File: src/rtl/fp_addsub_pipe.sv
// fp_addsub_pipe: pipelined floating-point adder/subtractor, one op per cycle.
// Inputs are registered (stage 0). Five stages follow: compare, align,
// add/sub, normalise, and round/output. A result appears 5 edges after the
// input is sampled.
// Optional macro FP_ROUND_RNE_EN: round-to-nearest-even using G/R/S.
// Without it the result is truncated (round toward zero).
// Subnormals are flushed to zero. An all-ones exponent is infinity. NaN is not supported.
module fp_addsub_pipe #(
  parameter int EXP_W = 5,
  parameter int MAN_W = 10
) (
  input  logic                 clk,
  input  logic                 rst,
  input  logic                 in_valid,
  input  logic                 op,
  input  logic [EXP_W+MAN_W:0] a,
  input  logic [EXP_W+MAN_W:0] b,
  output logic                 out_valid,
  output logic [EXP_W+MAN_W:0] out,
  output logic                 zero,
  output logic                 ovf
);
  localparam int W      = 1 + EXP_W + MAN_W;
  localparam int SW     = MAN_W + 4;          // hidden + man + G,R,S
  localparam int XW     = EXP_W + 2;          // exponent with carry headroom
  localparam int STAGES = 5;
  localparam logic [EXP_W-1:0] EXP_MAX   = '1;
  localparam logic [XW-1:0]    EXP_MAX_X = {2'b00, EXP_MAX};

  logic [STAGES:0] vld_pipe;

  // valid bits travel alongside the data; reset drops everything in flight
  always_ff @(posedge clk) begin
    if (rst) vld_pipe <= '0;
    else     vld_pipe <= {vld_pipe[STAGES-1:0], in_valid};
  end
  assign out_valid = vld_pipe[STAGES];

  // ---------------- stage 0: input capture
  logic         s0_op;
  logic [W-1:0] s0_a, s0_b;

  // register the raw operands
  always_ff @(posedge clk) begin
    s0_op <= op;
    s0_a  <= a;
    s0_b  <= b;
  end

  // ---------------- stage 1: classify, compare, pick big/small, specials
  logic             a_sgn, b_sgn, a_inf, b_inf, a_zro, b_zro, a_big;
  logic [EXP_W-1:0] a_exp, b_exp;
  logic             c1_spc, c1_spc_zero;
  logic [W-1:0]     c1_spc_out;

  // operand classes and infinity/zero-zero short-circuit results
  always_comb begin
    a_sgn = s0_a[W-1];
    b_sgn = s0_b[W-1] ^ s0_op;
    a_exp = s0_a[W-2:MAN_W];
    b_exp = s0_b[W-2:MAN_W];
    a_inf = (a_exp == EXP_MAX);
    b_inf = (b_exp == EXP_MAX);
    a_zro = (a_exp == '0);
    b_zro = (b_exp == '0);
    a_big = (s0_a[W-2:0] >= s0_b[W-2:0]);
    c1_spc      = 1'b0;
    c1_spc_zero = 1'b0;
    c1_spc_out  = '0;
    if (a_inf || b_inf) begin
      c1_spc = 1'b1;
      if (a_inf && b_inf && (a_sgn != b_sgn))
        c1_spc_out = {1'b0, EXP_MAX, {MAN_W{1'b0}}};
      else
        c1_spc_out = {(a_big ? a_sgn : b_sgn), EXP_MAX, {MAN_W{1'b0}}};
    end else if (a_zro && b_zro) begin
      c1_spc      = 1'b1;
      c1_spc_zero = 1'b1;
      c1_spc_out  = {a_sgn & b_sgn, {(W-1){1'b0}}};
    end
  end

  logic             s1_sgn, s1_sub, s1_sml_zro, s1_spc, s1_spc_zero;
  logic [EXP_W-1:0] s1_big_exp, s1_sml_exp;
  logic [MAN_W-1:0] s1_big_man, s1_sml_man;
  logic [W-1:0]     s1_spc_out;

  // order the operands by magnitude (A wins ties)
  always_ff @(posedge clk) begin
    s1_sgn      <= a_big ? a_sgn : b_sgn;
    s1_sub      <= a_sgn ^ b_sgn;
    s1_big_exp  <= a_big ? a_exp : b_exp;
    s1_big_man  <= a_big ? s0_a[MAN_W-1:0] : s0_b[MAN_W-1:0];
    s1_sml_exp  <= a_big ? b_exp : a_exp;
    s1_sml_man  <= a_big ? s0_b[MAN_W-1:0] : s0_a[MAN_W-1:0];
    s1_sml_zro  <= a_big ? b_zro : a_zro;
    s1_spc      <= c1_spc;
    s1_spc_zero <= c1_spc_zero;
    s1_spc_out  <= c1_spc_out;
  end

  // ---------------- stage 2: align small significand
  logic [EXP_W-1:0] exp_diff;
  logic [31:0]      sh;
  logic [SW-1:0]    sml_sig, sml_aln;
  logic [2*SW-1:0]  sml_ext;

  // right shift with everything below S folded into sticky
  always_comb begin
    exp_diff = s1_big_exp - s1_sml_exp;
    sh       = 32'(exp_diff);
    if (sh > 32'(SW)) sh = 32'(SW);
    sml_sig  = s1_sml_zro ? '0 : {1'b1, s1_sml_man, 3'b000};
    sml_ext  = {sml_sig, {SW{1'b0}}} >> sh;
    sml_aln  = {sml_ext[2*SW-1:SW+1], sml_ext[SW] | (|sml_ext[SW-1:0])};
  end

  logic             s2_sgn, s2_sub, s2_spc, s2_spc_zero;
  logic [EXP_W-1:0] s2_exp;
  logic [SW-1:0]    s2_big_sig, s2_sml_sig;
  logic [W-1:0]     s2_spc_out;

  // aligned significands
  always_ff @(posedge clk) begin
    s2_sgn      <= s1_sgn;
    s2_sub      <= s1_sub;
    s2_exp      <= s1_big_exp;
    s2_big_sig  <= {1'b1, s1_big_man, 3'b000};
    s2_sml_sig  <= sml_aln;
    s2_spc      <= s1_spc;
    s2_spc_zero <= s1_spc_zero;
    s2_spc_out  <= s1_spc_out;
  end

  // ---------------- stage 3: add / subtract
  logic             s3_sgn, s3_spc, s3_spc_zero;
  logic [EXP_W-1:0] s3_exp;
  logic [SW:0]      s3_sum;
  logic [W-1:0]     s3_spc_out;

  // big >= small, so the difference never goes negative
  always_ff @(posedge clk) begin
    s3_sum      <= s2_sub ? ({1'b0, s2_big_sig} - {1'b0, s2_sml_sig})
                          : ({1'b0, s2_big_sig} + {1'b0, s2_sml_sig});
    s3_sgn      <= s2_sgn;
    s3_exp      <= s2_exp;
    s3_spc      <= s2_spc;
    s3_spc_zero <= s2_spc_zero;
    s3_spc_out  <= s2_spc_out;
  end

  // ---------------- stage 4: normalise
  logic [31:0]   lzc;
  logic [SW-1:0] n_sig;
  logic [XW-1:0] n_exp;
  logic          n_zero;

  // carry -> shift right; otherwise leading-zero shift left, flush on underflow
  always_comb begin
    lzc = '0;
    for (int i = 0; i < SW; i++)
      if (s3_sum[i]) lzc = 32'(SW - 1 - i);
    n_sig  = s3_sum[SW-1:0];
    n_exp  = {2'b00, s3_exp};
    n_zero = 1'b0;
    if (s3_sum[SW]) begin
      n_sig = {s3_sum[SW:2], s3_sum[1] | s3_sum[0]};
      n_exp = n_exp + XW'(1);
    end else if (s3_sum == '0) begin
      n_zero = 1'b1;
    end else begin
      n_sig = s3_sum[SW-1:0] << lzc;
      if (32'(s3_exp) <= lzc) n_zero = 1'b1;
      else                    n_exp  = n_exp - XW'(lzc);
    end
  end

  logic          s4_sgn, s4_zero, s4_spc, s4_spc_zero;
  logic [SW-1:0] s4_sig;
  logic [XW-1:0] s4_exp;
  logic [W-1:0]  s4_spc_out;

  // normalised significand and exponent
  always_ff @(posedge clk) begin
    s4_sig      <= n_sig;
    s4_exp      <= n_exp;
    s4_sgn      <= s3_sgn;
    s4_zero     <= n_zero;
    s4_spc      <= s3_spc;
    s4_spc_zero <= s3_spc_zero;
    s4_spc_out  <= s3_spc_out;
  end

  // ---------------- stage 5: round and output
  logic             up;
  logic [MAN_W+1:0] rnd;
  logic [XW-1:0]    r_exp;
  logic [MAN_W-1:0] r_man;

  // rounding increment and re-normalise on mantissa carry-out
  always_comb begin
`ifdef FP_ROUND_RNE_EN
    up = s4_sig[2] & (s4_sig[3] | s4_sig[1] | s4_sig[0]);
`else
    up = &{1'b0, s4_sig[2:0]};  // GRS discarded: always zero
`endif
    rnd   = {1'b0, s4_sig[SW-1:3]} + (MAN_W+2)'(up);
    r_exp = s4_exp;
    r_man = rnd[MAN_W-1:0];
    if (rnd[MAN_W+1]) begin
      r_exp = s4_exp + XW'(1);
      r_man = rnd[MAN_W:1];
    end
  end

  // outputs change only when a valid result emerges
  always_ff @(posedge clk) begin
    if (rst) begin
      out  <= '0;
      zero <= 1'b0;
      ovf  <= 1'b0;
    end else if (vld_pipe[STAGES-1]) begin
      zero <= 1'b0;
      ovf  <= 1'b0;
      if (s4_spc) begin
        out  <= s4_spc_out;
        zero <= s4_spc_zero;
      end else if (s4_zero) begin
        out  <= '0;
        zero <= 1'b1;
      end else if (r_exp >= EXP_MAX_X) begin
        out <= {s4_sgn, EXP_MAX, {MAN_W{1'b0}}};
        ovf <= 1'b1;
      end else begin
        out <= {s4_sgn, r_exp[EXP_W-1:0], r_man};
      end
    end
  end
endmodule
File: config.mk
export PLATFORM = asap7
export DESIGN_NAME = fp_addsub_pipe
export DESIGN_NICKNAME = d
export VERILOG_FILES = /design/src/rtl/fp_addsub_pipe.sv
export SDC_FILE = /design/constraint.sdc
export NUM_CORES = 1
export LEC_CHECK = 0
export ABC_AREA = 1
export BUFFER_PORTS_ARGS = -buffer_cell BUFx2_ASAP7_75t_R
export CAP_MARGIN = 10
export CORE_MARGIN = 0.5
export CORE_UTILIZATION = 60
export CORNER = BC
export CTS_CLUSTER_SIZE = 16
export DETAILED_ROUTE_END_ITERATION = 7
export HOLD_SLACK_MARGIN = 5.0
export PLACE_DENSITY_LB_ADDON = 0.05
export SETUP_SLACK_MARGIN = 10.0
export SLEW_MARGIN = 10
export SYNTH_ARGS = -nofsm -noshare
export SYNTH_HDL_FRONTEND = slang
export SYNTH_SLANG_ARGS = --single-unit
export TNS_END_PERCENT = 30
File: constraint.sdc
# times in ps, capacitances in fF
create_clock -name clk -period 1042 [get_ports clk]
set_clock_uncertainty 15 [all_clocks]
set_input_delay 208.4 -clock clk [delete_from_list [all_inputs] [get_ports clk]]
set_output_delay 208.4 -clock clk [all_outputs]
set_load 2 [all_outputs]
File: asap7_excerpts/config.mk
# Some lines of asap7/config.mk
# A value set with ?= is a default, which the design's own settings replace.
export DONT_USE_CELLS          = *x1p*_ASAP7* *xp*_ASAP7*
export DONT_USE_CELLS          += SDF* ICG*
export PLACE_DENSITY ?= 0.60
export MIN_ROUTING_LAYER       ?= M2
export MIN_CLK_ROUTING_LAYER   ?= M4
export MAX_ROUTING_LAYER       ?= M7
File: asap7_excerpts/tech.lef
# Some lines of asap7/lef/asap7_tech_1x_201209.lef
LAYER M1
  TYPE ROUTING ;
  DIRECTION VERTICAL ;
  PITCH 0.036 ;
  WIDTH 0.018 ;
END M1
LAYER M2
  TYPE ROUTING ;
  DIRECTION HORIZONTAL ;
  WIDTH 0.018 ;
  PITCH 0.045 0.036 ;
END M2
LAYER M3
  TYPE ROUTING ;
  DIRECTION VERTICAL ;
  PITCH 0.036 ;
  WIDTH 0.018 ;
END M3
LAYER M4
  TYPE ROUTING ;
  DIRECTION HORIZONTAL ;
  PITCH 0.048 ;
  WIDTH 0.024 ;
END M4
LAYER M5
  TYPE ROUTING ;
  DIRECTION VERTICAL ;
  PITCH 0.048 ;
  WIDTH 0.024 ;
END M5
LAYER M6
  TYPE ROUTING ;
  DIRECTION HORIZONTAL ;
  PITCH 0.064 ;
  WIDTH 0.032 ;
END M6
LAYER M7
  TYPE ROUTING ;
  DIRECTION VERTICAL ;
  PITCH 0.064 ;
  WIDTH 0.032 ;
  TYPE ROUTING ;
  DIRECTION VERTICAL ;
END M7
# Some lines of asap7/lef/asap7sc7p5t_28_R_1x_220121a.lef
SITE asap7sc7p5t
  CLASS CORE ;
  SIZE 0.054 BY 0.270 ;
END asap7sc7p5t
File: asap7_excerpts/setRC.tcl
# Some lines of asap7/setRC.tcl
# kohm/um and fF/um, for estimates until the routed wires are extracted.
set_layer_rc -layer M2 -resistance 4.62311E-02 -capacitance 1.84542E-01
set_layer_rc -layer M3 -resistance 3.63251E-02 -capacitance 1.53955E-01
set_layer_rc -layer M4 -resistance 2.03083E-02 -capacitance 1.89434E-01
set_layer_rc -layer M5 -resistance 1.93005E-02 -capacitance 1.71593E-01
set_layer_rc -layer M6 -resistance 1.18619E-02 -capacitance 1.76146E-01
set_layer_rc -layer M7 -resistance 1.25311E-02 -capacitance 1.47030E-01
set_wire_rc -signal -resistance 3.23151E-02 -capacitance 1.73323E-01
set_wire_rc -clock -resistance 5.13971E-02 -capacitance 1.44549E-01
File: asap7_excerpts/cells.lib
/* An excerpt, not the whole library; the values are those that the flow read. It holds, for a
   selection of cell families, the type with the most instances after synthesis of the first run.
   Some cells of the worst setup path after synthesis of the first run are included. Delay tables
   are given for some arcs of that path. Further tables are examples, with their first few index
   points only. Units and nominal conditions, the same in each file, are given once. Other cells,
   attributes and tables are omitted. */
/* asap7/lib/NLDM/asap7sc7p5t_INVBUF_RVT_FF_nldm_220122.lib.gz */
library (asap7sc7p5t_INVBUF_RVT_FF_nldm_211120) {
  delay_model : table_lookup;
  capacitive_load_unit (1,ff);
  leakage_power_unit : "1pW";
  time_unit : "1ps";
  voltage_unit : "1V";
  input_threshold_pct_fall : 50;
  input_threshold_pct_rise : 50;
  nom_temperature : 0;
  nom_voltage : 0.77;
  output_threshold_pct_fall : 50;
  output_threshold_pct_rise : 50;
  slew_lower_threshold_pct_fall : 10;
  slew_lower_threshold_pct_rise : 10;
  slew_upper_threshold_pct_fall : 90;
  slew_upper_threshold_pct_rise : 90;
  operating_conditions (PVT_0P77V_0C) {
    process : 1;
    temperature : 0;
    voltage : 0.77;
  }
  cell (INVx1_ASAP7_75t_R) {
    area : 0.04374;
    leakage_power () {
      value : 32.6162;
    }
    pin (Y) {
      direction : output;
      function : "!A";
    }
    pin (A) {
      direction : input;
      capacitance : 0.683716;
      rise_capacitance : 0.683678;
      fall_capacitance : 0.683716;
    }
  }
}
/* asap7/lib/NLDM/asap7sc7p5t_SIMPLE_RVT_FF_nldm_211120.lib.gz */
library (asap7sc7p5t_SIMPLE_RVT_FF_nldm_250407) {
  lu_table_template (delay_template_7x7) {
    variable_1 : input_net_transition;
    variable_2 : total_output_net_capacitance;
  }
  power_lut_template (power_template_7x7) {
    variable_1 : input_transition_time;
    variable_2 : total_output_net_capacitance;
  }
  cell (NAND2x1_ASAP7_75t_R) {
    area : 0.08748;
    cell_leakage_power : 73.0228;
    leakage_power () {
      value : 73.0228;
    }
    pin (Y) {
      direction : output;
      function : "(!A) + (!B)";
    }
    pin (A) {
      direction : input;
      capacitance : 1.07898;
      rise_capacitance : 1.07898;
      fall_capacitance : 1.04531;
    }
    pin (B) {
      direction : input;
      capacitance : 1.08055;
      rise_capacitance : 1.07894;
      fall_capacitance : 1.08055;
    }
  }
  cell (NOR2x1_ASAP7_75t_R) {
    area : 0.08748;
    cell_leakage_power : 45.8729;
    leakage_power () {
      value : 45.8729;
    }
    pin (Y) {
      direction : output;
      function : "(!A * !B)";
      timing () {
        related_pin : "A";
        timing_sense : negative_unate;
        timing_type : combinational;
        cell_fall (delay_template_7x7) {
          index_1 ("5, 10, 20, 40, 80, 160, 320");
          index_2 ("0.72, 1.44, 2.88, 5.76, 11.52, 23.04, 46.08");
          values ( \
            "6.96654, 8.75091, 12.1944, 18.948, 32.341, 59.0431, 112.399", \
            "8.47459, 10.2766, 13.7406, 20.5226, 33.9263, 60.629, 113.963", \
            "10.7685, 13.0528, 16.8839, 23.7075, 37.1277, 63.8568, 117.242", \
            "13.8616, 16.8677, 21.8466, 29.9675, 43.6113, 70.3589, 123.718", \
            "18.0619, 21.9238, 28.4973, 39.1519, 55.9191, 83.3349, 136.721", \
            "23.8376, 28.8276, 37.3514, 51.4132, 73.4674, 107.691, 162.808", \
            "31.9482, 38.4618, 49.5851, 67.7862, 96.8577, 141.957, 211.3" \
          );
        }
      }
      internal_power () {
        related_pin : "B";
        rise_power (power_template_7x7) {
          index_1 ("5, 10, 20");
          index_2 ("0.72, 1.44");
          values ( \
            "0.582777, 0.596245", \
            "0.567803, 0.578972", \
            "0.565157, 0.570824" \
          );
        }
      }
    }
    pin (A) {
      direction : input;
      capacitance : 1.08944;
      rise_capacitance : 1.05275;
      fall_capacitance : 1.08944;
    }
    pin (B) {
      direction : input;
      capacitance : 1.10419;
      rise_capacitance : 1.10419;
      fall_capacitance : 1.10223;
    }
  }
  cell (OR2x2_ASAP7_75t_R) {
    area : 0.08748;
    pin (Y) {
      direction : output;
      function : "(A) + (B)";
      timing () {
        related_pin : "B";
        timing_sense : positive_unate;
        timing_type : combinational;
        cell_fall (delay_template_7x7) {
          index_1 ("5, 10, 20, 40, 80, 160, 320");
          index_2 ("1.44, 2.88, 5.76, 11.52, 23.04, 46.08, 92.16");
          values ( \
            "16.225, 18.6723, 22.7741, 29.9902, 43.6245, 70.4818, 124.008", \
            "17.7157, 20.1673, 24.2669, 31.485, 45.1278, 71.9987, 125.53", \
            "20.7449, 23.1828, 27.2918, 34.5244, 48.1613, 75.0262, 128.562", \
            "25.3558, 27.8826, 32.067, 39.4018, 53.0628, 79.912, 133.431", \
            "31.7211, 34.3749, 38.662, 46.0449, 59.873, 86.7579, 140.292", \
            "40.5492, 43.4688, 47.965, 55.4839, 69.2089, 96.2105, 149.902", \
            "53.1257, 56.3535, 61.3534, 69.1992, 83.0302, 109.82, 163.451" \
          );
        }
      }
    }
    pin (A) {
      direction : input;
      capacitance : 0.574119;
      rise_capacitance : 0.561511;
      fall_capacitance : 0.574119;
    }
    pin (B) {
      direction : input;
      capacitance : 0.572042;
      rise_capacitance : 0.572042;
      fall_capacitance : 0.571471;
    }
  }
  cell (XOR2x2_ASAP7_75t_R) {
    area : 0.16038;
    pin (Y) {
      direction : output;
      function : "(A * !B) + (!A * B)";
      timing () {
        related_pin : "B";
        timing_sense : non_unate;
        timing_type : combinational;
        cell_rise (delay_template_7x7) {
          index_1 ("5, 10, 20, 40, 80, 160, 320");
          index_2 ("1.44, 2.88, 5.76, 11.52, 23.04, 46.08, 92.16");
          values ( \
            "23.7563, 26.3745, 30.8549, 38.8895, 54.2573, 84.6917, 145.422", \
            "25.3921, 28.0178, 32.4869, 40.5247, 55.8974, 86.3347, 147.082", \
            "28.3523, 30.9757, 35.4471, 43.4804, 58.8523, 89.293, 150.045", \
            "32.7811, 35.3928, 39.8584, 47.8967, 63.2699, 93.7107, 154.458", \
            "39.2371, 41.8523, 46.3264, 54.3679, 69.7531, 100.177, 160.907", \
            "48.7828, 51.403, 55.8866, 63.9474, 79.327, 109.777, 170.522", \
            "63.5591, 66.2051, 70.6985, 78.7952, 94.2042, 124.651, 185.44" \
          );
        }
      }
    }
    pin (A) {
      direction : input;
      capacitance : 0.995826;
      rise_capacitance : 0.918719;
      fall_capacitance : 0.995826;
    }
    pin (B) {
      direction : input;
      capacitance : 1.08174;
      rise_capacitance : 1.08174;
      fall_capacitance : 1.0752;
    }
  }
}
/* asap7/lib/NLDM/asap7sc7p5t_SEQ_RVT_FF_nldm_220123.lib */
library (asap7sc7p5t_SEQ_RVT_FF_nldm_220123) {
  power_lut_template (passive_power_template_7x1) {
    variable_1 : input_transition_time;
  }
  cell (DFFHQNx1_ASAP7_75t_R) {
    area : 0.2916;
    leakage_power () {
      value : 150.698;
    }
    pin (QN) {
      direction : output;
      function : "IQN";
    }
    pin (CLK) {
      direction : input;
      capacitance : 0.52201;
      rise_capacitance : 0.517449;
      fall_capacitance : 0.52201;
      internal_power () {
        when : "(!D * !QN)";
        fall_power (passive_power_template_7x1) {
          index_1 ("5, 10");
          values ( \
            "0.729938, 0.724046" \
          );
        }
      }
    }
    pin (D) {
      direction : input;
      capacitance : 0.62135;
      rise_capacitance : 0.62135;
      fall_capacitance : 0.619256;
    }
    ff (IQN,IQNN) {
      clocked_on : "CLK";
      next_state : "!D";
    }
  }
}
---- After elaboration in Yosys (flattened, before gate mapping) ----
Index checks and enable logic that the tools add are counted.
cells by class
  $add $sub $neg .......................... 5
  magnitude comparators ................... 4
  eq/ne operators ......................... 3
  shifts and indexed selects .............. 2
  muxes and demuxes ....................... 42
  bitwise logic cells ..................... 5
  reduce and logical (&&, ||, !) cells .... 8
operators by type and width
  operator             number
  $mux 32              13
  $mux 16              5
  $le 5x32->1          1
  $shl 14x32->13       1
  $shr 28x32->28       1
  $mux 15              2
  $mux 13              2
  $mux 7               3
  $mux 10              2
  $add 14x14->15       1
  $ge 15x15->1         1
  $logic_not 15->1     1
  $mux 5               3
  $sub 14x14->15       1
  $mux 14              1
  $reduce_or 14->1     1
  $eq 5x5->1 const B   2
  $logic_not 5->1      2
  $mux 1               10
  $ge 7x5->1 const B   1
  $sub 5x7->7          1
  $add 5x1->6 const B  1
  $gt 5x4->1 const B   1
  $sub 5x5->5          1
  7 further kinds      11
storage, ports and cells
  register bits ........................... 236
  bits of input ports ..................... 36
  output and inout bits ................... 19
  word-level logic and storage cells ...... 107

---- Logic depth before layout (Yosys ltp) ----
Gate-level depths: netlist of the first run.
  word-level depth ........................ 18
  mapped depth ............................ 18
  depth with buffers taken out ............ 17

---- Worst setup path before layout of the first run ----
OpenSTA, ideal clock, no wires.
  kind .................................... reg-to-reg
  start point ............................. register s1_big_exp[0]
  end point ............................... register s2_sml_sig[0]
  setup time .............................. 15.3 ps
  arrival time ............................ 316.7 ps
  data required time ...................... 1,011.7 ps
  path slack .............................. 695.0 ps
  stages on the path, launching flop included .. 19
  path buffers ............................ 2
  period minus slack after synthesis ...... 347.0 ps
  cells stage by stage .................... DFFHQNx1 -> INVx2 -> OR2x2 -> BUFx3 -> OA21x2 -> OA22x2 -> FAx1 -> XOR2x2 -> AOI21x1 -> NAND2x2 -> BUFx12f -> NAND2x1 -> AOI21x1 -> OAI21x1 -> NAND2x1 -> NOR2x1 -> NAND2x1 -> OAI21x1 -> NAND2x2
on the way
  longest elaborated chain between the ends .. 6
RTL lines
  what                    RTL line  source
  start, declared         84        logic [EXP_W-1:0] s1_big_exp, s1_sml_exp;
  start signal, assigned  92        s1_big_exp <= a_big ? a_exp : b_exp;
  $sub 5x5->5 (*)         110       exp_diff = s1_big_exp - s1_sml_exp;
  $gt 5x4->1              112       if (sh > 32'(SW)) sh = 32'(SW);
  $mux 5 (*)              112
  $shr 28x32->28 (*)      114       sml_ext = {sml_sig, {SW{1'b0}}} >> sh;
  $reduce_or 14->1        115       sml_aln = {sml_ext[2*SW-1:SW+1], sml_ext[SW] | (|sml_ext[SW-1:0])};
  $or 1x1->1 (*)          115
  net sml_aln[0]          105       logic [SW-1:0] sml_sig, sml_aln;
  end signal, assigned    129       s2_sml_sig <= sml_aln;
  end, declared           120       logic [SW-1:0] s2_big_sig, s2_sml_sig;
Mark *: on every way through the listed nets, which the timed path passes. The rest lies on a longest branch.
A chain may end at the register's enable or synchronous reset.

---- Final worst setup path of the first run ----
Same ends and word-level chain as after synthesis.

---- The excerpt's cells in the synthesized netlist of the first run ----
cells by type
  library cell                   number  area of all instances (um^2)
  DFFHQNx1                       177     51.613
  INVx1                          155     6.780
  NOR2x1                         113     9.885
  NAND2x1                        77      6.736
  XOR2x2                         19      3.047
  OR2x2                          7       0.612
  types not in the excerpt (32)  375     41.874
  all cells                      923     120.547

---- Cell delays on the worst setup path before layout of the first run ----
OpenSTA, ideal clock, no wires.
start of the path
  kind .................................... reg-to-reg
  clock arrival at the launching flip-flop .. 0.0 ps
arcs
  library cell  timing arc  edges         input transition (ps)  output load (fF)  cell delay (ps)  arrival at the output (ps)
  DFFHQNx1      CLK to QN   rise to rise  0.0                    1.32              35.0             35.0
  INVx2         A to Y      rise to fall  16.6                   2.27              8.0              43.0
  OR2x2         B to Y      fall to fall  9.5                    0.69              16.3             59.3
  BUFx3         A to Y      fall to fall  6.3                    3.52              14.8             74.1
  OA21x2        B to Y      fall to fall  9.2                    0.56              12.6             86.7
  OA22x2        B1 to Y     fall to fall  6.3                    1.65              19.5             106.3
  FAx1          CI to CON   fall to rise  9.2                    1.08              16.6             122.9
  XOR2x2        B to Y      rise to rise  29.8                   4.50              35.7             158.6
  AOI21x1       B to Y      rise to fall  18.1                   8.53              23.3             181.9
  NAND2x2       A to Y      fall to rise  42.2                   7.17              27.5             209.4
  BUFx12f       A to Y      rise to rise  33.4                   11.81             20.0             229.5
  NAND2x1       B to Y      rise to fall  11.2                   2.48              10.5             240.0
  AOI21x1       A1 to Y     fall to rise  16.2                   2.16              13.2             253.2
  OAI21x1       A2 to Y     rise to fall  29.4                   1.05              10.1             263.3
  NAND2x1       A to Y      fall to rise  16.3                   1.62              14.0             277.3
  NOR2x1        A to Y      rise to fall  16.6                   1.08              11.0             288.4
  NAND2x1       B to Y      fall to rise  12.0                   1.08              9.4              297.7
  OAI21x1       A2 to Y     rise to fall  12.6                   2.22              10.7             308.4
  NAND2x2       B to Y      fall to rise  18.8                   0.62              8.4              316.7
end of the path
  arrival time ............................ 316.7 ps
  data required time ...................... 1,011.7 ps
  path slack .............................. 695.0 ps

==> results.py, run 1 <==
metrics = {
    "setup_path": {
        "worst_setup_path_startpoint": "s1_big_exp[0]",
        "crit_required_ps": 1080,
        "r2r_start": "s1_big_exp[0]",
        "cp_max_fo": 15,
        "endpoint": "s2_sml_sig[0]",
        "arrival_ps": 441,
        "critPathKind": "reg -> reg",
        "timing.critical_path.from_type": "flip-flop",
        "rr_worst_depth": 15,
        "worstSetupEndpointType": "flip-flop",
        "worst_r2r_endpoint": "s2_sml_sig[0]",
        "setup.reg_to_reg.worst_slack_ps": 638,
    },
    "floorplanning": {
        "rows": 52,
        "floorplan.die_area_um2": 230.3,
        "core-area_um2": 197.9,
        "die_boundary_height_um": 15.17,
        "chipWidth_um": 15.17,
        "ios": 55,
        "starting_utilization_of_the_core_area": 0.6092,
    },
    "clock_network": {
        "clock_tree_from_tritoncts": "built",
        "post_cts.resized_instances": 0,
        "clock_sink_count": 177,
        "ctsLongestPathBuffers": 2,
        "clk_transition_reported_paths_ps": 15,
        "ctsHtreeMaxLevel": 4,
        "clk_root_buffer_cell": "BUFx4_ASAP7_75t_R",
        "cts_setup_buffers": 0,
        "cts.hold.buffers_added": 0,
        "cts_made_buffers": 17,
        "clk-insertion-delay-late_ps": 64,
    },
    "grt": {
        "global_route.usage.m3": 0.2184,
        "gr-usage-all-layers": 0.09498,
        "m2_usage": 0.1893,
        "grt-ovfl-total": 0,
        "grt_most_used_layer": "M3",
        "grt_pass1_wl_um": 2871,
        "largest_net_degree_at_the_start_of_global_routing": 26,
        "first_global_vias": 6904,
        "m4_usage": 0.02626,
    },
    "sta": {
        "fin_worst_hold_slack_ps": 9.564,
        "timing.fmax_mhz": 2478,
        "report.final.slew_viol_count": 0,
        "rsz0062_at_grt": "no",
        "slew-limit-headroom": 0.5251,
        "tightestPinTransition_ps": 152.0,
        "hold_viol_final": 0,
        "shortest_period_the_worst_path_allows_ps": 403.6,
        "layout_setup_ws_ps": 638.4,
        "min_period_over_period": 0.3873,
        "finalSetupViolCount": 0,
        "totalNegativeSetupSlack_ps": 0,
    },
    "yosys": {
        "yosysWarningCount": 1,
        "synth.yosys.seq_area_share": 0.4282,
        "synth_xor_xnor_area_share": 0.03604,
        "async_reset_ff_frac": 0,
        "synth_top_flop_cell": "DFFHQNx1_ASAP7_75t_R",
        "synthMostInstantiatedCell": "DFFHQNx1_ASAP7_75t_R",
        "ys_ff_latch": 177,
        "synthesis.nets": 968,
        "yosysTopAreaCell": "DFFHQNx1_ASAP7_75t_R",
        "synth_comb_area_leader": "compound AO/OA/AOI/OAI gates",
        "yosys-top-cells-count": "177 x DFFHQNx1_ASAP7_75t_R, 155 x INVx1_ASAP7_75t_R, 113 x NOR2x1_ASAP7_75t_R",
        "synth-simple-area-share": 0.2096,
        "synth-adder-area-share": 0.02504,
        "synth_area_um2": 120.5,
        "syn_inst": 923,
        "synthTopCellsByArea": "DFFHQNx1_ASAP7_75t_R 43%, NOR2x1_ASAP7_75t_R 8.2%, OAI21x1_ASAP7_75t_R 7.1%",
        "synthDominantCellAreaShare": 0.4282,
        "avgSynthCellArea_um2": 0.1306,
        "yosysUniqueCellTypes": 38,
        "synth-compound-area-share": 0.2210,
    },
    "route": {
        "avgRoutedWirePerCell_um": 1.533,
        "viasPerCell": 6.431,
        "first_iter_violations": 117,
        "number_of_detailed_route_iterations_in_the_first_pass": 4,
        "detailed_route_via_count": 6965,
        "drc": 0,
        "ant_nets": 0,
        "detail_route.wirelength_um": 1660,
    },
    "placement": {
        "place_worst_setup_slack_ps": 639.6,
        "placed_area_um2": 125.3,
        "dp_cells": 1051,
        "gp_congestion": 0.5685,
        "port-buffer-count": 54,
        "dpl_hpwl_um": 1370,
    },
    "layout": {
        "count_of_placed_standard_cells_in_the_final_layout_fillers_left_out": 1083,
        "n_antenna_cell": 0,
        "n_fill_cell": 1004,
        "postLayoutCellArea_um2": 131.6,
        "register_area_um2": 51.61,
        "combined_area_of_the_multi_input_logic_cells_um2": 59.27,
        "num-nets-final": 1011,
        "areaGrowthSynthToFinish_pct": 9.205,
        "share_of_layout_cells_above_drive_strength_1": 0.1961,
    },
    "outcome": {
        "status": "finished, final reports clean",
    },
    "pwr": {
        "p_leak_nw": 77.50,
        "powerDensity_mw_per_mm2": 7185,
        "vdd_ir_drop_max_uv": 2195,
    },
    "min_path": {
        "holdCritStartpoint": "s1_spc",
        "hp-class": "reg -> reg",
    },
    "flow_run": {
        "cap_viol_max_count": 0,
    },
}
## report_power, final
| part | switching (mW) | internal (mW) | leakage [nW] |
|---|---|---|---|
| clock network | 0.112 | 0.113 | 4.92 |
| logic | 0.207 | 0.147 | 45.1 |
| registers | 0.0425 | 0.324 | 27.5 |
| total | 0.362 | 0.584 | 77.5 |
## routing by layer
layer | share of wire | routed length [µm]
M7 | 0 | 0
M6 | 0 | 0
M5 | 0.018 | 30
M4 | 0.048 | 80
M3 | 0.57 | 947
M2 | 0.36 | 601
## how the worst min path moves through the flow
stage	endpoint	slack, ps	cells after the start
finish	s2_spc	10	1
CTS	s2_spc_out[14]	11	1
global route	s2_spc	11	1
global placement	s3_sgn	13	1
floorplan	s2_big_sig[10]	13	1
detailed placement	s2_spc_out[14]	13	1
## cell usage in the layout, fill, tap and decap left out, types with 12 or more instances in the layout
cell	instances
XOR2x2_ASAP7_75t_R	19
AND2x2_ASAP7_75t_R	25
AO21x1_ASAP7_75t_R	59
OA21x2_ASAP7_75t_R	19
OAI21x1_ASAP7_75t_R	73
DFFHQNx1_ASAP7_75t_R	177
AND3x1_ASAP7_75t_R	19
BUFx10_ASAP7_75t_R	16
BUFx2_ASAP7_75t_R	55
AOI21x1_ASAP7_75t_R	52
AO32x1_ASAP7_75t_R	12
INVx1_ASAP7_75t_R	155
NAND2x1_ASAP7_75t_R	77
NOR2x1_ASAP7_75t_R	113
## cell families (layout without fill, tap and decap cells)
logic type                 Yosys count  after routing
AOI/OAI and AO/OA                  239            239
xor gates and xnor gates            27             27
adders and majority gates           18             18
buffers and inverters              191            247
DFF                                177            177
other                                1              1
and+or+nand+nor                    270            270
## through the flow
stage	utilization	total power, mW
floorplan	-	0.7010
global placement	0.6317	0.7248
detailed placement	0.6330	0.7300
CTS	0.6653	0.9499
global route	0.6653	0.9767
finish	0.6653	0.9459
## critical path, stage by stage (launching register included)
cell	delay, ps
DFFHQNx1_ASAP7_75t_R	39
INVx2_ASAP7_75t_R	8
OR2x2_ASAP7_75t_R	21
OA21x2_ASAP7_75t_R	14
OA22x2_ASAP7_75t_R	20
FAx1_ASAP7_75t_R	18
XOR2x2_ASAP7_75t_R	30
NOR2x1_ASAP7_75t_R	52
INVx1_ASAP7_75t_R	63
NAND3x1_ASAP7_75t_R	40
AOI21x1_ASAP7_75t_R	12
NOR2x1_ASAP7_75t_R	13
NOR2x1_ASAP7_75t_R	11
NAND2x1_ASAP7_75t_R	12
OAI21x1_ASAP7_75t_R	11
NAND2x2_ASAP7_75t_R	9
## state kept, by name (all words and copies together) (netlist names), 2 cells and up
| register | flops |
|---|---|
| s2_big_sig | 10 |
| s2_exp | 5 |
| s2_sml_sig | 14 |
| s0_b | 16 |
| s2_spc_out | 2 |
| s1_sml_man | 10 |
| s3_spc_out | 2 |
| s0_a | 16 |
| s1_spc_out | 2 |
| s1_big_exp | 5 |
| s3_sum | 15 |
| vld_pipe | 6 |
| s4_exp | 7 |
| s1_big_man | 10 |
| s4_spc_out | 2 |
| s3_exp | 5 |
| s1_sml_exp | 5 |
| out | 16 |
| s4_sig | 10 |
## layout make-up
class	instances	share of cell area
Clock buffer	20	0.02880
Clock inverter	12	0.01971
Inverter	159	0.05327
Multi-Input combinational cell	554	0.4502
Sequential cell	177	0.3921
Tap cell	104	0.02304
Tie cell	1	0.0003323
Timing Repair Buffer	56	0.03256
(Power assumes the default switching activity.)
==> run 2, diff against run 1 <==
clock period = 390 ps   (was 1042 ps; I/O delays follow)
==> run 2 against run 1 <==
Effect of this change: count of clock-buffer cells in the layout is the same; final area grew 3.1%; sequential share of layout area shrank 1.2 points; critical path depth grew 2; critical path type unchanged; die area is the same; cell count grew 5.1%; sequential cell count is the same; sequential power grew to 2.7 times the previous value.
==> results.py, run 2 (synthesized netlist as in run 1, its figures left out) <==
metrics = {
    "outcome": {
        "status": "finished, final reports clean",
    },
    "clock_network": {
        "ctsHtreeMaxLevel": 4,
        "clk_root_buffer_cell": "BUFx4_ASAP7_75t_R",
        "clk_transition_reported_paths_ps": 15,
        "clock_sink_count": 177,
        "clock_tree_from_tritoncts": "built",
        "cts_made_buffers": 17,
        "clk-insertion-delay-late_ps": 67,
        "ctsLongestPathBuffers": 2,
    },
    "layout": {
        "most-common-layout-cells": "177 x DFFHQNx1_ASAP7_75t_R, 155 x INVx1_ASAP7_75t_R, 113 x NOR2x1_ASAP7_75t_R, 102 x BUFx2_ASAP7_75t_R, 77 x NAND2x1_ASAP7_75t_R",
        "n_fill_cell": 970,
        "most_common_library_cell_in_the_layout_ignoring_fill_and_taps": "DFFHQNx1_ASAP7_75t_R",
        "largest_regs": "out: 16 flops, s0_a: 16 flops, s0_b: 16 flops",
        "n_antenna_cell": 0,
        "share_of_layout_cells_above_drive_strength_1": 0.2389,
        "num-nets-final": 1066,
        "areaGrowthSynthToFinish_pct": 12.58,
    },
    "route": {
        "detailed_route_via_count": 7270,
        "detail_route.wirelength_um": 1784,
        "drc": 0,
        "avgRoutedWirePerCell_um": 1.568,
        "number_of_detailed_route_iterations_in_the_first_pass": 4,
        "ant_nets": 0,
        "viasPerCell": 6.388,
        "first_iter_violations": 96,
    },
    "sta": {
        "totalNegativeSetupSlack_ps": 0,
        "tightestPinTransition_ps": 100.4,
        "fin_worst_hold_slack_ps": 7.981,
        "min_period_over_period": 0.9349,
        "shortest_period_the_worst_path_allows_ps": 364.6,
        "timing.fmax_mhz": 2743,
        "finalSetupViolCount": 0,
        "rsz0062_at_grt": "no",
        "hold_viol_final": 0,
        "slew-limit-headroom": 0.6863,
        "report.final.slew_viol_count": 0,
    },
    "setup_path": {
        "arrival_ps": 402,
        "critPathKind": "reg -> reg",
        "crit_required_ps": 428,
        "worstSetupEndpointType": "flip-flop",
        "timing.critical_path.from_type": "flip-flop",
        "cp_max_fo": 12,
    },
    "floorplanning": {
        "core-area_um2": 197.9,
        "floorplan.die_area_um2": 230.3,
        "die_boundary_height_um": 15.17,
        "chipWidth_um": 15.17,
        "ios": 55,
        "rows": 52,
        "starting_utilization_of_the_core_area": 0.6092,
    },
    "pwr": {
        "powerDensity_mw_per_mm2": 18740,
        "vdd_ir_drop_max_uv": 5287,
        "p_leak_nw": 80.16,
    },
    "grt": {
        "grt_pass1_wl_um": 3014,
        "gr-usage-all-layers": 0.09998,
        "first_global_vias": 7096,
        "largest_net_degree_at_the_start_of_global_routing": 29,
        "grt-ovfl-total": 0,
    },
    "flow_run": {
        "cap_viol_max_count": 0,
    },
    "min_path": {
        "hp-class": "in -> reg",
    },
    "placement": {
        "gp_congestion": 0.5765,
        "port-buffer-count": 54,
        "dpl_hpwl_um": 1429,
    },
}
==> run 2: cell count changes in the layout (fill, tap and decap cells not counted) <==
cell                      change
BUFx2_ASAP7_75t_R            +47
BUFx3_ASAP7_75t_R             +9
BUFx12f_ASAP7_75t_R           -1
CKINVDCx10_ASAP7_75t_R        +1
CKINVDCx8_ASAP7_75t_R         +1
CKINVDCx9p33_ASAP7_75t_R      -1
INVx8_ASAP7_75t_R             -1
==> run 2: power breakdown <==
group	leakage, nW	internal [mW]	switching (mW)
combinational	47.8	0.402	0.563
clock	4.93	0.302	0.298
sequential	27.5	0.867	0.111
==> run 2: path summary, 6_finish.rpt <==
path | from | end | slack (ps) | cells after the start
worst min register to register | s1_spc | s2_spc | 11 | 1
worst max register to register | s1_big_exp[0] | s2_sml_sig[0] | 25 | 17
worst max-delay path | s1_big_exp[0] | s2_sml_sig[0] | 25 | 17
worst min-delay path | b[12] | s0_b[12] | 8 | 2
==> run 2: repair_timing <==
item / CTS / global route
hold endpoints to repair: 33 / 14
hold buffers: 33 / 14
gates resized for setup: 0 / 0
setup buffers: 0 / 0
==> run 2: worst max-delay path: stages (launching register included) <==
cell and delay, ps:
DFFHQNx1_ASAP7_75t_R 39, INVx2_ASAP7_75t_R 9, OR2x2_ASAP7_75t_R 22, OA21x2_ASAP7_75t_R 14
OA22x2_ASAP7_75t_R 20, FAx1_ASAP7_75t_R 38, INVx1_ASAP7_75t_R 26, NAND3x2_ASAP7_75t_R 19
NAND2x2_ASAP7_75t_R 16, BUFx3_ASAP7_75t_R 27, NAND2x1_ASAP7_75t_R 18, NAND3x1_ASAP7_75t_R 18
NAND3x1_ASAP7_75t_R 12, NAND2x1_ASAP7_75t_R 14, NOR2x1_ASAP7_75t_R 10, NAND2x1_ASAP7_75t_R 12
OAI21x1_ASAP7_75t_R 10, NAND2x2_ASAP7_75t_R 9
==> run 2: stage by stage <==
step	power [mW]	std cells	setup slack (ps)	utilization	cell area, µm²
after floorplan	1.873	923	42.97	-	120.5
after global placement	1.943	1059	35.71	0.6356	125.8
after detailed placement	1.955	1059	27.58	0.6356	125.8
after CTS	2.551	1124	28.16	0.6807	134.7
after global routing	2.622	1138	13.61	0.6858	135.7
final	2.543	1138	25.38	0.6858	135.7
==> run 2: final cells by class <==
class | instances | area, µm² | share of cell area
timing repair buffer | 111 | 8.238 | 0.06070
tap | 104 | 3.033 | 0.02235
clock buffer | 20 | 3.791 | 0.02793
tie | 1 | 0.04374 | 0.0003223
sequential | 177 | 51.61 | 0.3803
clock inverter | 12 | 2.712 | 0.01998
multi-input combinational | 554 | 59.27 | 0.4367
inverter | 159 | 7.013 | 0.05168
==> run 2: per-layer routing <==
layer | track usage | vias up | routed length (µm)
M1 | - | 3122 | -
M2 | 0.1912 | 3887 | 627
M3 | 0.2383 | 218 | 1040
M4 | 0.02056 | 43 | 76
M5 | 0.02904 | 0 | 40
M6 | 0 | 0 | 0
M7 | 0 | - | 0
==> run 3, diff against run 2 <==
BUFFER_PORTS_ARGS = default   (was -buffer_cell BUFx2_ASAP7_75t_R)
DONT_BUFFER_PORTS = 1   (was default)
==> run 3 against run 2 <==
Effect of this change: routed wire length rose by 0.62%; worst hold slack improved by 1.1 ps; combinational power barely moved; die area did not move; power rose by 1.2%; register-to-register slack barely moved; final area fell by 0.33%; clock power rose by 4.8%; worst setup slack improved by 1.2 ps; largest power group unchanged.
==> results.py, run 3 (synthesized netlist as in run 1, its figures left out) <==
metrics = {
    "route": {
        "m2_length_um": 633,
        "ant_nets": 0,
        "avgRoutedWirePerCell_um": 1.611,
        "detailroute.wirelength.m3_um": 1028,
        "detailed_route_via_count": 7212,
        "viasPerCell": 6.474,
        "m4_wirelength_um": 89,
        "detail_route.wirelength_um": 1795,
        "drc": 0,
        "first_iter_violations": 95,
        "number_of_detailed_route_iterations_in_the_first_pass": 3,
    },
    "floorplanning": {
        "starting_utilization_of_the_core_area": 0.6092,
        "rows": 52,
        "chipWidth_um": 15.17,
        "die_boundary_height_um": 15.17,
        "ios": 55,
        "floorplan.die_area_um2": 230.3,
        "core-area_um2": 197.9,
    },
    "setup_path": {
        "critPathTopFamily": "simple AND/OR/NAND/NOR gates",
        "worst_path_max_delay_cell": "DFFHQNx1_ASAP7_75t_R",
        "crit_chain": "INVx2 -> OR2x2 -> OA21x2 -> OA22x2 -> FAx1 -> INVx1 -> NAND3x2 -> NAND2x2 -> BUFx3 -> NAND2x1 -> NAND3x1 -> NAND2x1 -> OAI21x1 -> NOR2x1 -> NAND2x1 -> OAI21x1 -> NAND2x2",
        "timing.critical_path.from_type": "flip-flop",
        "worstPathBufferInverterCount": 3,
        "arrival_ps": 402,
        "worstSetupEndpointType": "flip-flop",
        "worst_path_most_repeated_cell": "NAND2x1_ASAP7_75t_R",
        "largest_incremental_delay_on_the_critical_path_ps": 39,
        "crit_required_ps": 428,
        "cp_max_fo": 12,
        "critPathKind": "reg -> reg",
    },
    "sta": {
        "timing.fmax_mhz": 2751,
        "rsz0062_at_grt": "no",
        "min_period_over_period": 0.9319,
        "finalSetupViolCount": 0,
        "tightestPinTransition_ps": 101.2,
        "fin_worst_hold_slack_ps": 9.087,
        "shortest_period_the_worst_path_allows_ps": 363.4,
        "hold_viol_final": 0,
        "totalNegativeSetupSlack_ps": 0,
        "slew-limit-headroom": 0.6837,
        "report.final.slew_viol_count": 0,
    },
    "clock_network": {
        "clk_transition_reported_paths_ps": 17,
        "ctsHtreeMaxLevel": 4,
        "clock_tree_from_tritoncts": "built",
        "cts_made_buffers": 17,
        "clk_root_buffer_cell": "BUFx4_ASAP7_75t_R",
        "clk-insertion-delay-late_ps": 65,
        "post_cts.resized_instances": 0,
        "ctsLongestPathBuffers": 2,
        "clock_sink_count": 177,
    },
    "min_path": {
        "hp-class": "in -> reg",
    },
    "flow_run": {
        "cap_viol_max_count": 0,
    },
    "grt": {
        "grt_pass1_wl_um": 3033,
        "gr-usage-all-layers": 0.1009,
        "largest_net_degree_at_the_start_of_global_routing": 52,
        "first_global_vias": 7023,
        "grt-ovfl-total": 0,
    },
    "pwr": {
        "pwr-share-seq": 0.380,
        "pwr-share-clk": 0.245,
        "vdd_ir_drop_max_uv": 6337,
        "powerDensity_mw_per_mm2": 19020,
        "power_frac_comb": 0.376,
        "netSwitchingFraction": 0.3933,
        "internal_power_mw": 1.561,
        "p_leak_nw": 79.02,
        "p_switching_mw": 1.012,
    },
    "placement": {
        "gp_congestion": 0.5755,
        "placed_area_um2": 121.8,
        "dpl_hpwl_um": 1388,
        "port-buffer-count": 0,
    },
    "outcome": {
        "status": "finished, final reports clean",
    },
    "layout": {
        "largest_regs": "out: 16 flops, s0_a: 16 flops, s0_b: 16 flops",
        "num-nets-final": 1042,
        "n_fill_cell": 948,
        "share_of_layout_cells_above_drive_strength_1": 0.2208,
        "most_common_library_cell_in_the_layout_ignoring_fill_and_taps": "DFFHQNx1_ASAP7_75t_R",
        "areaGrowthSynthToFinish_pct": 12.20,
        "n_antenna_cell": 0,
        "most-common-layout-cells": "177 x DFFHQNx1_ASAP7_75t_R, 155 x INVx1_ASAP7_75t_R, 113 x NOR2x1_ASAP7_75t_R, 77 x NAND2x1_ASAP7_75t_R, 77 x BUFx2_ASAP7_75t_R",
        "postLayoutCellArea_um2": 135.3,
    },
}
==> run 3: cell types whose count changed in the layout (fill, tap and decap cells not counted), sizes merged <==
cell	previous run	this run
BUF	131	104
CKINVDC	6	11
INV	165	163
==> run 3: worst reg2reg max path, delay by kind of cell, from the launching register on <==
kind	cells	stage delay, ps
AO/OA/AOI/OAI	4	58
adder cells (fa/ha/maj)	1	39
buffers and inverters	3	62
flip-flops	1	39
AND/OR/NAND/NOR	9	139
==> run 3: final timing paths <==
path | from | endpoint | slack (ps) | cells past startpoint
worst max-delay path | s1_big_exp[0] | s2_sml_sig[0] | 27 | 17
worst min-delay path | a[13] | s0_a[13] | 9 | 2
worst max register to register | s1_big_exp[0] | s2_sml_sig[0] | 27 | 17
worst min register to register | s2_exp[4] | s3_exp[4] | 11 | 1
==> run 3: area by class of cell <==
type | count | area [µm²] | area share
multi-input combinational | 554 | 59.27 | 0.4382
sequential | 177 | 51.61 | 0.3816
inverter | 159 | 7.013 | 0.05185
timing repair buffer | 87 | 6.546 | 0.04840
clock inverter | 15 | 4.374 | 0.03234
clock buffer | 17 | 3.368 | 0.02490
tap | 104 | 3.033 | 0.02242
tie | 1 | 0.04374 | 0.0003234
==> run 3: repair_timing <==
item	CTS	global route
setup buffers	0	1
setup endpoints to repair	0	1
hold buffers	68	9
endpoints found under the hold margin	44	9
==> run 3: metal layers <==
layer / global-route usage / vias to the layer above / share of wire
M3: 0.2318 / 245 / 0.57
M6: 0 / 0 / 0
M2: 0.1996 / 3847 / 0.35
M4: 0.02436 / 47 / 0.050
M7: 0 / - / 0
M1: - / 3073 / -
M5: 0.02958 / 0 / 0.025
==> run 3: through the flow <==
| stage | power, mW | cells | util | setup WS, ps |
|---|---|---|---|---|
| global placement | 1.934 | 1004 | 0.6156 | 35.51 |
| global route | 2.652 | 1114 | 0.6835 | 11.55 |
| floorplan | 1.873 | 923 | - | 42.97 |
| detailed placement | 1.945 | 1004 | 0.6156 | 24.86 |
| CTS | 2.575 | 1104 | 0.6798 | 25.38 |
| finish | 2.573 | 1114 | 0.6835 | 26.55 |
==> run 3: power groups by stage <==
| stage | Clock, mW | Combinational (mW) | Sequential (mW) |
|---|---|---|---|
| after floorplan | 0 | 0.906 | 0.966 |
| after global placement | 0 | 0.934 | 1.00 |
| after detailed placement | 0 | 0.944 | 1.00 |
| after CTS | 0.636 | 0.962 | 0.978 |
| after global routing | 0.657 | 1.01 | 0.985 |
| final | 0.629 | 0.966 | 0.977 |
